--- src/rtl/pc_branch_if.sv ---
// Control-flow request/response bundle between the instruction sequencer and pc_branch_unit,
// including the CON FF strobe/result pair.
interface pc_branch_if;
  logic        fetch;
  logic        start;
  logic [31:0] ir;
  logic [31:0] ra_val;
  logic        con_q;
  logic        con_in;
  logic [31:0] pc_out;
  logic [31:0] link_out;
  logic        link_we;
  logic        busy;
  logic        done;
  logic        taken;

  modport master (
    output fetch, start, ir, ra_val, con_q,
    input  con_in, pc_out, link_out, link_we, busy, done, taken
  );

  modport slave (
    input  fetch, start, ir, ra_val, con_q,
    output con_in, pc_out, link_out, link_we, busy, done, taken
  );
endinterface

--- src/rtl/pc_branch_unit.sv ---
// Program-counter owner and branch/jump sequencer: increments PC on fetch, resolves br through
// the CON FF, and redirects PC for jr/jal (jal also emits a link write).
module pc_branch_unit #(
  parameter logic [31:0] PC_RESET = 32'h0000_0000,
  parameter logic [4:0]  OP_BR    = 5'b10011,
  parameter logic [4:0]  OP_JR    = 5'b10100,
  parameter logic [4:0]  OP_JAL   = 5'b10101,
  parameter int unsigned CON_WAIT = 2
) (
  input logic        clk,
  input logic        rst_n,
  pc_branch_if.slave bus
);

  localparam logic [2:0] CNT_INIT = 3'(CON_WAIT);

  typedef enum logic [2:0] {
    S_IDLE,
    S_DECODE,
    S_CON,
    S_WAIT,
    S_UPDATE,
    S_DONE
  } state_t;

  state_t      state, next_state;

  logic [4:0]  op_q;
  logic [18:0] c2_q;
  logic [31:0] ra_q;
  logic [31:0] pc_q;
  logic [31:0] link_q;
  logic [2:0]  cnt_q;
  logic        link_we_q, taken_q;
  logic        con_in_q, done_q, busy_q;
  logic        con_in_d, done_d, busy_d;
  logic [31:0] br_offset;

  assign br_offset = {{13{c2_q[18]}}, c2_q};

  // State register
  always_ff @(posedge clk or negedge rst_n) begin
    // NOTE: sequential state uses non-blocking (<=) so every flop samples pre-edge values.
    if (!rst_n) state <= S_IDLE;
    else        state <= next_state;
  end

  // Next-state logic
  always_comb begin
    // NOTE: default first, so every path assigns next_state and no latch is inferred.
    next_state = state;
    case (state)
      S_IDLE:   if (bus.start) next_state = S_DECODE;
      S_DECODE: begin
        if (op_q == OP_BR)                          next_state = S_CON;
        else if (op_q == OP_JR || op_q == OP_JAL)   next_state = S_UPDATE;
        else                                        next_state = S_DONE;
      end
      S_CON:    next_state = S_WAIT;
      S_WAIT:   if (cnt_q <= 3'd1) next_state = S_UPDATE;
      S_UPDATE: next_state = S_DONE;
      S_DONE:   next_state = S_IDLE;
      default:  next_state = S_IDLE;
    endcase
  end

  // Output decode on next_state so the registered strobes line up with the state they belong to
  always_comb begin
    con_in_d = (next_state == S_CON);
    done_d   = (next_state == S_DONE);
    busy_d   = (next_state != S_IDLE);
  end

  always_ff @(posedge clk or negedge rst_n) begin
    if (!rst_n) begin
      pc_q      <= PC_RESET;
      link_q    <= '0;
      link_we_q <= 1'b0;
      taken_q   <= 1'b0;
      op_q      <= '0;
      c2_q      <= '0;
      ra_q      <= '0;
      cnt_q     <= '0;
      con_in_q  <= 1'b0;
      done_q    <= 1'b0;
      busy_q    <= 1'b0;
    end else begin
      con_in_q  <= con_in_d;
      done_q    <= done_d;
      busy_q    <= busy_d;
      link_we_q <= 1'b0;
      case (state)
        S_IDLE: begin
          // fetch and start may coincide: the increment lands first, a later target builds on it
          if (bus.fetch) pc_q <= pc_q + 32'd1;
          if (bus.start) begin
            op_q    <= bus.ir[31:27];
            c2_q    <= bus.ir[18:0];
            ra_q    <= bus.ra_val;
            taken_q <= 1'b0;
          end
        end
        S_CON:  cnt_q <= CNT_INIT;
        S_WAIT: cnt_q <= cnt_q - 3'd1;
        S_UPDATE: begin
          if (op_q == OP_BR) begin
            if (bus.con_q) pc_q <= pc_q + br_offset;
            taken_q <= bus.con_q;
          end else begin
            pc_q    <= ra_q;
            taken_q <= 1'b1;
            if (op_q == OP_JAL) begin
              link_q    <= pc_q;
              link_we_q <= 1'b1;
            end
          end
        end
        default: ;
      endcase
    end
  end

  assign bus.con_in   = con_in_q;
  assign bus.pc_out   = pc_q;
  assign bus.link_out = link_q;
  assign bus.link_we  = link_we_q;
  assign bus.busy     = busy_q;
  assign bus.done     = done_q;
  assign bus.taken    = taken_q;

endmodule
--- src/flat_wrapper.sv ---
// flat-port wrapper written by rule: the top's interface ports become plain ports
module pc_branch_unit_flat 
#(
  parameter logic [31:0] PC_RESET = 32'h0000_0000,
  parameter logic [4:0]  OP_BR    = 5'b10011,
  parameter logic [4:0]  OP_JR    = 5'b10100,
  parameter logic [4:0]  OP_JAL   = 5'b10101,
  parameter int unsigned CON_WAIT = 2
)
  (clk, rst_n, bus_fetch, bus_start, bus_ir, bus_ra_val, bus_con_q, bus_con_in, bus_pc_out, bus_link_out, bus_link_we, bus_busy, bus_done, bus_taken);
  pc_branch_if bus_i ();
  input logic clk;
  input logic rst_n;
  input wire logic [$bits(bus_i.fetch)-1:0] bus_fetch;
  input wire logic [$bits(bus_i.start)-1:0] bus_start;
  input wire logic [$bits(bus_i.ir)-1:0] bus_ir;
  input wire logic [$bits(bus_i.ra_val)-1:0] bus_ra_val;
  input wire logic [$bits(bus_i.con_q)-1:0] bus_con_q;
  output wire logic [$bits(bus_i.con_in)-1:0] bus_con_in;
  output wire logic [$bits(bus_i.pc_out)-1:0] bus_pc_out;
  output wire logic [$bits(bus_i.link_out)-1:0] bus_link_out;
  output wire logic [$bits(bus_i.link_we)-1:0] bus_link_we;
  output wire logic [$bits(bus_i.busy)-1:0] bus_busy;
  output wire logic [$bits(bus_i.done)-1:0] bus_done;
  output wire logic [$bits(bus_i.taken)-1:0] bus_taken;
  assign bus_i.fetch = bus_fetch;
  assign bus_i.start = bus_start;
  assign bus_i.ir = bus_ir;
  assign bus_i.ra_val = bus_ra_val;
  assign bus_i.con_q = bus_con_q;
  assign bus_con_in = bus_i.con_in;
  assign bus_pc_out = bus_i.pc_out;
  assign bus_link_out = bus_i.link_out;
  assign bus_link_we = bus_i.link_we;
  assign bus_busy = bus_i.busy;
  assign bus_done = bus_i.done;
  assign bus_taken = bus_i.taken;
  pc_branch_unit #(.PC_RESET(PC_RESET), .OP_BR(OP_BR), .OP_JR(OP_JR), .OP_JAL(OP_JAL), .CON_WAIT(CON_WAIT)) u_core (.clk(clk), .rst_n(rst_n), .bus(bus_i));
endmodule
--- config.mk ---
export PLATFORM = asap7
export DESIGN_NAME = pc_branch_unit_flat
export DESIGN_NICKNAME = d
export VERILOG_FILES = /design/src/rtl/pc_branch_if.sv /design/src/rtl/pc_branch_unit.sv /design/src/flat_wrapper.sv
export SDC_FILE = /design/constraint.sdc
export NUM_CORES = 1
export LEC_CHECK = 0
export BUFFER_PORTS_ARGS = -buffer_cell BUFx2_ASAP7_75t_R
export CELL_PAD_IN_SITES_DETAIL_PLACEMENT = 1
export CELL_PAD_IN_SITES_GLOBAL_PLACEMENT = 2
export CORE_MARGIN = 1
export CORE_UTILIZATION = 39
export CORNER = WC
export DETAILED_ROUTE_END_ITERATION = 8
export PLACE_DENSITY_LB_ADDON = 0.08
export SYNTH_ARGS = -nofsm -noshare
export SYNTH_HDL_FRONTEND = slang
export SYNTH_SLANG_ARGS = --single-unit
export TNS_END_PERCENT = 1
--- constraint.sdc ---
# times in ps, capacitances in fF
create_clock -name clk -period 790 [get_ports clk]
set_input_delay 79 -clock clk [delete_from_list [all_inputs] [get_ports clk]]
set_output_delay 79 -clock clk [all_outputs]
set_load 10 [all_outputs]
Word-level counts from Yosys, hierarchy flattened. Index checks and enable logic that the tools add are counted.

$add $sub $neg: 3. Order comparisons: 1. Equal/unequal tests: 12. Mux-type cells: 16. Bitwise operators: 1. Reductions and logical operators: 9.

Operator list (number): 32-bit 2-to-1 mux (3); 32-bit case mux with 2 select lines (1); 32-bit by 1-bit adder with 32-bit output, second input constant (1); 32-bit adder (1); 5-bit equality test, second input constant (3); 3-bit case mux with 5 select lines (1); 3-bit by 2-bit equality test with 1-bit output, second input constant (3); 3-bit 2-to-1 mux (3); 3-bit equality test, second input constant (2); 1-bit 2-to-1 mux (6); 3-bit case mux with 2 select lines (1); 3-bit AND reduction (2); 2-bit != test, second input constant (2); 2-bit AND reduction (2); 2-bit nonzero test (2); 3-bit by 1-bit equality test with 1-bit output, second input constant (1); 3-bit by 1-bit less-or-equal comparator with 1-bit output, second input constant (1); 3-bit zero test (1); 3-bit != test, second input constant (1); 3-bit nonzero test (1); 3-bit by 1-bit subtractor with 3-bit output, second input constant (1); 1-bit case mux with 2 select lines (1); 1-bit logical OR (1); 1-bit NOT (1).

Bits in registers: 131. Input bits: 69. Logic and storage cells: 54.

Longest topological paths before layout. Gate-level depths: netlist of the first run.

Depth in word-level cells: 6. Depth in mapped cells: 12.

Least setup slack after synthesis of the first run. OpenSTA, ideal clock, no wires.

Path kind: flip-flop to flip-flop. From: register u_core.pc_q[4], in the netlist u_core.bus.pc_out[4]. To: register u_core.pc_q[31], in the netlist u_core.bus.pc_out[31]. Arrival: 712.7 ps. Required time: 754.7 ps. Path slack: 42.0 ps. Stages on the path, launching flop included: 12. Buffers on the path: 2. Clock period less this slack: 748.0 ps. Cells stage by stage: DFFASRHQNx1 BUFx3 OR5x1 BUFx3 OR3x1 OR5x1 OR4x1 OR3x1 OR4x1 OR4x1 OA21x2 NAND2x2.

Cells in the longest elaborated chain, start to end: 4.

Ends and longest elaborated chain: start: declaration (line pc_branch_unit.sv:31) `logic [31:0] pc_q;`; start signal: assignment (line pc_branch_unit.sv:95) `if (bus.fetch) pc_q <= pc_q + 32'd1;`; start signal: assignment (line pc_branch_unit.sv:107) `if (bus.con_q) pc_q <= pc_q + br_offset;`; start signal: assignment (line pc_branch_unit.sv:110) `pc_q <= ra_q;`; 32-bit adder (line pc_branch_unit.sv:107); 32-bit 2-to-1 mux (line pc_branch_unit.sv:107); 32-bit 2-to-1 mux (line pc_branch_unit.sv:106) `if (op_q == OP_BR) begin`; 32-bit case mux with 2 select lines (*) (line pc_branch_unit.sv:92) `case (state)`.

Mark *: on every way between the ends. The rest lies on a longest branch, timed or not. The select of a mux whose other input is x is not followed. A chain may end at the register's enable or synchronous reset.

Final worst setup path of the first run. Ends and elaborated chain as after synthesis.

==> flow_summary_export.csv, run 1 <==
group,metric,value,unit
critical_path,crit_fanout,5,
power,pwr-share-seq,25.0,%
yosys,netlist-cell-type-count,38,
yosys,synth_area,132,µm²
critical_path,critPathKind,"flip-flop to flip-flop",
route,wl_per_cell,2.32,µm
global_routing,grt_pass1_wl,5.27,mm
timing,tightest_slew,289,ps
yosys,ys_top_cells_by_area,"DFFASRHQNx1 38%, AO21x1 9.1%, OA21x2 6.1%",
global_routing,grtUsageTotal,10.1,%
yosys,synth_seq_cells,131,
route,first_pass_iters,4,
timing,relSlewSlack,9.69,%
placed_design,port_buffers,129,
status,outcome,"finished, final reports clean",
yosys,synth-warning-count,1,
cts,clk_latency,130,ps
power,p_sw,577,µW
yosys,syn_inst,994,
global_routing,gr-total-overflow,0,
floorplan,core_area,332,µm²
critical_path,worst_path_most_repeated_cell,"OR4x1",
yosys,synth_compound_area_share,25.6,%
critical_path,path_cells,"OR5x1, OR3x1, OR5x1, OR4x1, OR3x1, OR4x1, OR4x1, OA21x2, NAND2x2",
yosys,ys_seq_area_share,37.6,%
power,power_frac_comb,61.7,%
yosys,synthAdderAreaFrac,0.751,%
yosys,synthTopCellsByCount,"137 x AO21x1, 131 x DFFASRHQNx1, 88 x INVx1, 79 x OA21x2, 78 x BUFx2",
timing,fin_tns_setup,0,ps
placed_design,place.gp.congestion,0.568,
global_routing,grt_max_degree,70,
floorplan,die_h,20.4,µm
cts,cts.hold.buffers_added,83,
cts,cts-root-buf,"BUFx4",
yosys,synth.most_common_cell,"AO21x1",
floorplan,fp.dieW,20.4,µm
route,routed_wl,3.43,mm
critical_path,max_stage_delay,93,ps
floorplan,num_rows,67,
power,power_density,8010,nW/µm²
timing,finClkSkew,8.44,ps
cts,cts_tree,"built",
power,internal-power,712,µW
route,routed_via_density,7.03,
timing,max_freq,1410,MHz
yosys,synth_top_area_share,37.6,%
cts,htreeDepth,4,
layout,fillers,2400,
power,peakVddDrop,1.77,mV
global_routing,grt_pass1_vias,9983,
critical_path,cp.required,887,ps
timing,final.min_clock_period,710,ps
floorplan,start_util,39.7,%
route,drc,0,
timing,hold_violations,0,
layout,post-route-util,48.5,%
floorplan,ioPinCount,138,
yosys,synth_flop_cell,"DFFASRHQNx1",
cts,clkSinkCount,131,
yosys,synth-xor-area-share,7.17,%
route,antenna_left,0,
floorplan,die-area,416,µm²
yosys,synth_comb_area_leader,"compound AO/OA/AOI/OAI gates",
timing,rsz0062_at_grt,"false",
route,via_count,10400,
power,clkPwrFrac,13.3,%
layout,syn2layout_area_growth,22.2,%
cts,cts_buffer_depth,2,
cts,path_clk_slew,23,ps
power,p_total,1.29,mW
yosys,syn_area_per_cell,0.133,µm²
job,max_cap_viol_count,0,
placed_design,dpl-instance-area,148,µm²
cts,cts-buffers-inserted,17,
layout,nets,1403,
power,p_leak,1620,nW
layout,design_area,161,µm²
layout,multiInputGateArea,72.4,µm²
layout,regArea,49.7,µm²
layout,drive_gt1_share,40.4,%
critical_path,worst_setup_path_end_kind,"flip-flop",
cts,cts_resized,0,
critical_path,cp_slowest_cell,"DFFASRHQNx1",
yosys,async_flop_share,100,%
timing,setup_violations,0,
hold_path,hold_path_class,"input pin to flip-flop",
power,swShare,44.7,%
critical_path,cp-start-kind,"flip-flop",
yosys,yosys.area.top_type,"DFFASRHQNx1",
layout,n_antenna_cell,0,
yosys,synthSimpleGateAreaFrac,21.4,%
placed_design,dp_hpwl,2.43,mm
timing,drv_slew,0,
cts,post-cts-setup-buffer-count,0,
route,drt_iter0_markers,195,
critical_path,critical_path_arrival,806,ps
timing,timing.final.crit_share,89.8,%
-- registers in the layout (all words and copies together), names as in the netlist --
register             cells
u_core.bus.link_out     32
u_core.bus.pc_out       32
u_core.ra_q             32
u_core.c2_q             19
u_core.op_q              5
u_core.cnt_q             3
u_core.state             3
u_core.bus.busy          1
u_core.bus.con_in        1
u_core.bus.done          1
u_core.bus.link_we       1
u_core.bus.taken         1
-- cells by family after synthesis --
| family | count (synthesis) |
|---|---|
| AOI/OAI and AO/OA | 317 |
| xor gates and xnor gates | 59 |
| adders and majority gates | 7 |
| buffers and inverters | 169 |
| DFF | 131 |
| other | 1 |
| and+or+nand+nor | 310 |
-- worst paths after layout --
| path | end | cells after the start | slack, ps | start |
|---|---|---|---|---|
| min in group asynchronous | u_core.bus.link_we | 3 | 14 | rst_n |
| worst min register to register | u_core.cnt_q[2] | 1 | 93 | u_core.cnt_q[2] |
| worst max-delay path | u_core.bus.pc_out[31] | 9 | 80 | u_core.bus.pc_out[4] |
| worst min-delay path | u_core.ra_q[24] | 3 | 8 | bus_ra_val[24] |
| worst max register to register | u_core.bus.pc_out[31] | 9 | 80 | u_core.bus.pc_out[4] |
| max in group asynchronous | u_core.bus.link_out[24] | 4 | 587 | rst_n |
-- routing by layer --
layer	vias up	part of all wire (%)	wire length, µm	global-route usage (%)
M3	474	48	1630	19.7
M4	88	7.2	245	2.83
M7	-	0	0	0
M5	0	2.3	80	2.37
M1	3950	-	-	-
M2	5878	43	1470	24.4
M6	0	0	0	0
-- cell type report --
| type | instances | share of cell area, % |
|---|---|---|
| inverter | 88 | 2.39 |
| clock inverter | 4 | 0.217 |
| multi-input combinational | 693 | 44.9 |
| sequential | 131 | 30.8 |
| clock buffer | 27 | 3.22 |
| tie | 131 | 3.55 |
| timing repair buffer | 271 | 12.4 |
| tap | 134 | 2.42 |
-- metrics by stage --
step | instances | setup WS (ps) | hold WS (ps)
floorplan | 1124 | 42.0 | 50.8
global placement | 1349 | 88.1 | 92.0
detailed placement | 1349 | 83.5 | 92.6
CTS | 1463 | 74.0 | 0.276
global route | 1479 | 63.6 | 0.201
finish | 1479 | 80.3 | 8.45
-- power groups by stage --
stage | logic (mW) | clock network [mW] | registers, mW
floorplan | 0.708 | 0 | 0.293
global placement | 0.786 | 0 | 0.325
detailed placement | 0.787 | 0 | 0.326
CTS | 0.796 | 0.174 | 0.323
global route | 0.831 | 0.179 | 0.329
finish | 0.797 | 0.172 | 0.323
-- layout by cell type (no fill, tap or decap), drive strengths merged, types with 3 or more instances in the layout --
cell,instances
OA21,79
AO22,10
AOI21,14
OAI22,7
AO21,137
XOR2,9
OA22,13
AND3,18
OR3,44
OAI21,15
AND5,3
OA211,15
AO32,6
OR4,21
OR5,8
BUF,298
NAND2,69
AO221,6
MAJ,6
NOR2,70
AND4,16
DFFASRHQN,131
AOI22,3
AND2,28
INV,92
OR2,31
OA31,5
XNOR2,50
TIEHI,131
AOI211,3
-- critical path: cells and delay by family, from the launching register on --
| family | cells | cell delay [ps] |
|---|---|---|
| compound gates | 1 | 34 |
| flops | 1 | 93 |
| simple gates | 8 | 549 |
No activity file was read; power rests on OpenSTA's default activity.
==> inputs of run 2 (changes only) <==
--- a/config.mk
+++ b/config.mk
@@ -5,14 +5,16 @@
 export SDC_FILE = /design/constraint.sdc
 export NUM_CORES = 1
 export LEC_CHECK = 0
+export ABC_AREA = 1
 export BUFFER_PORTS_ARGS = -buffer_cell BUFx2_ASAP7_75t_R
 export CELL_PAD_IN_SITES_DETAIL_PLACEMENT = 1
 export CELL_PAD_IN_SITES_GLOBAL_PLACEMENT = 2
-export CORE_MARGIN = 1
+export CORE_MARGIN = 1.5
 export CORE_UTILIZATION = 39
 export CORNER = WC
 export DETAILED_ROUTE_END_ITERATION = 8
 export PLACE_DENSITY_LB_ADDON = 0.08
+export SETUP_SLACK_MARGIN = 2.0
 export SYNTH_ARGS = -nofsm -noshare
 export SYNTH_HDL_FRONTEND = slang
 export SYNTH_SLANG_ARGS = --single-unit
==> flow_summary_export.csv, run 2 <==
group,metric,value,unit
critical_path,critPathTopFamily,"simple AND/OR/NAND/NOR gates",
route,first_pass_iters,4,
timing,hold_slack,9.86,ps
yosys,synth_top_area_share,33.0,%
yosys,ys_seq_area_share,33.0,%
critical_path,regToRegStartpoint,"u_core.c2_q[18]",
critical_path,path_cells,"BUFx5, XOR2x2, NAND2x1, NOR2x1, INVx1, OR2x2, NOR2x1, AOI21x1, AND2x2, OAI21x1, AOI21x1",
route,routed_wl,3.89,mm
yosys,syn_inst,1176,
route,drc,0,
critical_path,cp-start-kind,"flip-flop",
power,p_leak,1720,nW
floorplan,die_h,22.7,µm
layout,fillers,2681,
placed_design,dp_hpwl,2.96,mm
cts,path_clk_slew,23,ps
power,p_total,1.60,mW
critical_path,cp-startpoint,"u_core.c2_q[18]",
cts,cts_tree,"built",
route,drt_iter0_markers,139,
cts,clk_latency,128,ps
yosys,synth_flop_cell,"DFFASRHQNx1",
floorplan,ioPinCount,138,
critical_path,cp.required,885,ps
timing,hold_violations,0,
route,via_count,11100,
critical_path,critPathKind,"flip-flop to flip-flop",
yosys,netlist-cell-type-count,45,
route,antenna_left,0,
yosys,synth.most_common_cell,"NOR2x1",
timing,drv_slew,0,
critical_path,max_stage_delay,152,ps
placed_design,place_worst_setup_slack,180,ps
route,wl_per_cell,2.35,µm
floorplan,fp.dieW,22.7,µm
timing,rsz0062_at_grt,"false",
global_routing,grt_max_degree,73,
cts,cts_buffer_depth,2,
timing,finClkSkew,7.52,ps
power,power_frac_comb,67.6,%
critical_path,path_buf_inv,2,
timing,fin_ws,178,ps
yosys,ys_top_cells_by_area,"DFFASRHQNx1 33%, NOR2x1 10%, AOI21x1 7.8%",
yosys,synth-warning-count,1,
placed_design,port_buffers,129,
yosys,synth_area,151,µm²
timing,fin_tns_setup,0,ps
power,clkPwrFrac,9.9,%
yosys,synthTopCellsByCount,"176 x NOR2x1, 135 x INVx1, 131 x AO21x1, 131 x DFFASRHQNx1, 101 x AOI21x1",
cts,cts-root-buf,"BUFx4",
layout,regArea,49.7,µm²
power,peakVddDrop,2.66,mV
cts,cts-buffers-inserted,17,
floorplan,die-area,513,µm²
yosys,synth_seq_cells,131,
yosys,yosys.area.top_type,"DFFASRHQNx1",
hold_path,worstHoldStart,"bus_ra_val[7]",
yosys,syn_area_per_cell,0.128,µm²
critical_path,worst_setup_path_end_kind,"flip-flop",
layout,n_antenna_cell,0,
layout,multiInputGateArea,86.4,µm²
yosys,async_flop_share,100,%
critical_path,critical_path_arrival,708,ps
timing,relSlewSlack,28.3,%
hold_path,hold_path_class,"input pin to flip-flop",
floorplan,core_area,381,µm²
layout,drive_gt1_share,32.5,%
timing,setup_violations,0,
global_routing,grt_pass1_vias,10300,
critical_path,crit_fanout,20,
route,routed_via_density,6.69,
timing,tightest_slew,229,ps
timing,max_freq,1630,MHz
floorplan,start_util,39.5,%
timing,final.min_clock_period,612,ps
global_routing,grtUsageTotal,9.21,%
layout,final_common_cell,"BUFx2",
job,max_cap_viol_count,0,
floorplan,num_rows,72,
power,swShare,51.3,%
status,outcome,"finished, final reports clean",
power,power_density,9050,nW/µm²
timing,timing.final.crit_share,77.5,%
layout,nets,1569,
layout,final_cell_mix,"245 x BUFx2, 176 x NOR2x1, 133 x INVx1",
cts,htreeDepth,4,
layout,syn2layout_area_growth,17.5,%
global_routing,grt_pass1_wl,5.84,mm
critical_path,cp_slowest_cell,"DFFASRHQNx1",
global_routing,gr-total-overflow,0,
cts,post-cts-setup-buffer-count,0,
power,p_sw,822,µW
cts,clkSinkCount,131,
placed_design,place.gp.congestion,0.568,
power,internal-power,778,µW
power,pwr-share-seq,22.4,%
-- run 2: cell count changes after synthesis, moves of 19 or more --
cell	delta
INVx1	+47
BUFx2	-40
OR4x1	-19
OR3x1	-37
OA21x2	-48
AOI21x1	+87
XOR2x2	+40
OR2x2	-30
OAI21x1	+70
NOR2x1	+106
XNOR2x2	-23
AND2x2	+30
-- run 2: worst min-delay path, delay by kind of cell --
| family | cells | cell delay, ps |
|---|---|---|
| compound gates | 1 | 30 |
| buf+inv | 2 | 51 |
-- run 2: layout make-up --
type                            count  area share [%]
Multi-Input combinational cell    815            48.8
Sequential cell                   131            28.0
Timing Repair Buffer              252            10.7
Inverter                          151            3.99
Tie cell                          131            3.24
Clock buffer                       25            2.57
Tap cell                          144            2.37
Clock inverter                      6           0.288
-- run 2: repair_timing --
item	4_1_cts	5_1_grt
hold buffers	80	30
gates resized for setup	0	0
hold endpoints to repair	123	32
-- run 2: cells by family after synthesis --
group / after synthesis / share of synthesized area, %
AO/OA/AOI/OAI: 365 / 25.7
XOR/XNOR: 79 / 8.44
adder cells (fa/ha/maj): 1 / 0.136
buffers and inverters: 229 / 9.67
flip-flops: 131 / 33.0
other: 1 / 0.0290
AND/OR/NAND/NOR: 370 / 23.0
-- run 2: layer usage --
metal | track usage, % | vias to the layer above | wire (µm)
M7 | 0 | - | 0
M2 | 22.7 | 6275 | 1720
M4 | 2.57 | 97 | 251
M5 | 2.33 | 0 | 105
M1 | - | 4248 | -
M6 | 0 | 0 | 0
M3 | 17.5 | 444 | 1810
-- run 2: metrics by stage --
| step | area (µm²) | cells | util [%] |
|---|---|---|---|
| after global routing | 177 | 1655 | 46.5 |
| final | 177 | 1655 | 46.5 |
| after CTS | 175 | 1624 | 45.8 |
| after detailed placement | 164 | 1513 | 42.9 |
| after floorplan | 156 | 1306 | - |
| after global placement | 164 | 1513 | 42.9 |
-- run 2: worst paths after layout --
path | endpoint | slack, ps | depth (start not counted)
max in group asynchronous | u_core.ra_q[15] | 573 | 5
max | u_core.bus.pc_out[28] | 178 | 11
min in group asynchronous | u_core.bus.pc_out[7] | 23 | 4
min | u_core.ra_q[7] | 10 | 3
min reg2reg | u_core.cnt_q[1] | 85 | 1
max reg2reg | u_core.bus.pc_out[28] | 178 | 11
-- run 2: power groups by stage --
stage	clock, mW	combinational (mW)	sequential, mW
2_1_floorplan	0	1.01	0.300
3_3_place_gp	0	1.07	0.362
3_5_place_dp	0	1.07	0.363
4_1_cts	0.162	1.09	0.361
5_1_grt	0.168	1.14	0.368
6_report	0.159	1.08	0.359
==> inputs of run 3 (changes only) <==
--- a/config.mk
+++ b/config.mk
@@ -10,7 +10,7 @@
 export CELL_PAD_IN_SITES_DETAIL_PLACEMENT = 1
 export CELL_PAD_IN_SITES_GLOBAL_PLACEMENT = 2
 export CORE_MARGIN = 1.5
-export CORE_UTILIZATION = 39
+export CORE_UTILIZATION = 35
 export CORNER = WC
 export DETAILED_ROUTE_END_ITERATION = 8
 export PLACE_DENSITY_LB_ADDON = 0.08
==> constraint.sdc (replaced) <==
# times in ps, capacitances in fF
create_clock -name clk -period 498 [get_ports clk]
set_input_delay 49.8 -clock clk [delete_from_list [all_inputs] [get_ports clk]]
set_output_delay 49.8 -clock clk [all_outputs]
set_load 10 [all_outputs]
==> flow_summary_export.csv, run 3 (same netlist as run 2, synthesis figures left out) <==
group,metric,value,unit
layout,fillers,2962,
route,routed_wl,4.20,mm
status,outcome,"complete, but fails checks",
cts,clkSinkCount,131,
route,antenna_left,0,
layout,syn2layout_area_growth,29.2,%
layout,design_area,195,µm²
placed_design,dpl-instance-area,175,µm²
placed_design,port_buffers,129,
cts,htreeDepth,4,
power,peakVddDrop,3.47,mV
job,max_cap_viol_count,0,
timing,tightest_slew,213,ps
global_routing,grt_max_degree,53,
placed_design,dp.cells,1655,
cts,path_clk_slew,23,ps
layout,nets,1767,
global_routing,grt_pass1_wl,6.37,mm
power,power_density,14300,nW/µm²
power,p_leak,2020,nW
layout,fin_cells,1861,
placed_design,place.gp.congestion,0.578,
cts,cts_buffer_depth,2,
timing,relSlewSlack,33.3,%
route,wl_per_cell,2.25,µm
floorplan,die_h,23.7,µm
critical_path,reg2reg_depth,11,
cts,clk_latency,134,ps
timing,final.min_clock_period,511,ps
floorplan,num_rows,76,
floorplan,fp.dieW,23.7,µm
layout,final_cell_mix,"407 x BUFx2, 171 x NOR2x1, 131 x AO21x1, 131 x DFFASRHQNx1, 131 x TIEHIx1",
floorplan,start_util,35.5,%
critical_path,worst_setup_path_end_kind,"flip-flop",
layout,drive_gt1_share,41.2,%
floorplan,die-area,564,µm²
layout,n_antenna_cell,0,
cts,cts-root-buf,"BUFx4",
placed_design,dp_hpwl,3.25,mm
cts,cts-buffers-inserted,17,
critical_path,cp-start-kind,"flip-flop",
critical_path,cp.required,603,ps
layout,final_common_cell,"BUFx2",
floorplan,ioPinCount,138,
floorplan,core_area,424,µm²
hold_path,min_path_cells,5,
route,first_pass_iters,4,
critical_path,crit_fanout,22,
timing,finClkSkew,8.21,ps
critical_path,critical_path_arrival,616,ps
route,drc,0,
timing,timing.final.crit_share,103,%
route,drt_iter0_markers,216,
timing,setup_violations,12,
critical_path,critPathKind,"flip-flop to flip-flop",
timing,fin_ws,-13.1,ps
timing,rsz0062_at_grt,"true",
timing,hold_violations,0,
route,via_count,11900,
cts,cts_tree,"built",
global_routing,gr-total-overflow,0,
status,violations,"setup timing",
hold_path,hold_path_class,"input pin to flip-flop",
global_routing,grt_pass1_vias,11400,
timing,max_freq,1960,MHz
global_routing,grtUsageTotal,9.19,%
route,routed_via_density,6.38,
timing,drv_slew,0,
## run 3: final cells by class
class,instances,area (µm²),area share (%)
Multi-Input combinational cell,815,87.1,44.7
Tap cell,152,4.43,2.28
Inverter,151,7.17,3.69
Clock buffer,22,4.17,2.14
Clock inverter,9,1.25,0.644
Tie cell,131,5.73,2.94
Sequential cell,131,49.7,25.5
Timing Repair Buffer,450,35.1,18.1
## run 3: metal layers
| layer | global-route usage, % | vias up | routed length, µm |
|---|---|---|---|
| M1 | - | 4646 | - |
| M2 | 22.2 | 6757 | 1880 |
| M3 | 17.8 | 387 | 1970 |
| M4 | 2.65 | 91 | 237 |
| M5 | 2.31 | 0 | 108 |
| M6 | 0 | 0 | 0 |
| M7 | 0 | - | 0 |
## run 3: worst paths after layout
check	startpoint	endpoint	slack (ps)
min reg2reg	u_core.cnt_q[1]	u_core.cnt_q[1]	86
max reg2reg	u_core.c2_q[18]	u_core.bus.pc_out[26]	-13
max in group asynchronous	rst_n	u_core.bus.pc_out[18]	406
min	bus_ir[8]	u_core.c2_q[8]	24
min in group asynchronous	rst_n	u_core.bus.pc_out[28]	24
max	u_core.c2_q[18]	u_core.bus.pc_out[26]	-13
## run 3: stage by stage
| stage | setup TNS, ps | utilization, % | hold slack, ps | power [mW] | setup WS [ps] |
|---|---|---|---|---|---|
| global placement | -40.1 | 41.3 | 74.1 | 2.42 | -8.11 |
| detailed placement | -78.2 | 41.3 | 73.6 | 2.43 | -12.9 |
| floorplan | -0.831 | - | 21.6 | 2.08 | -0.831 |
| CTS | -27.2 | 45.7 | 11.4 | 2.78 | -7.37 |
| finish | -37.4 | 45.9 | 23.6 | 2.78 | -13.1 |
| global route | -377 | 45.9 | 6.15 | 2.90 | -35.7 |
## run 3: what timing repair did
item,4_1_cts,5_1_grt
pin swaps,14,11
hold buffers,174,0
setup buffers,1,0
endpoints found under the hold margin,109,0
endpoints found under the setup margin,22,60
## run 3: where the power goes
| part | switching, mW | total (mW) | internal [mW] | leakage [nW] |
|---|---|---|---|---|
| clock | 0.108 | 0.251 | 0.143 | 98.3 |
| sequential | 0.111 | 0.507 | 0.396 | 302 |
| combinational | 1.16 | 2.02 | 0.860 | 1610 |
| total | 1.38 | 2.78 | 1.40 | 2020 |
## run 3: critical path: stages (launching register included)
cell,delay (ps)
DFFASRHQNx1,99
BUFx10,55
XOR2x2,68
NAND2x2,25
NOR2x1,30
AND2x4,34
AND2x2,29
NAND2x1,15
NAND2x1,40
AND2x2,42
OAI21x1,15
AOI21x1,20
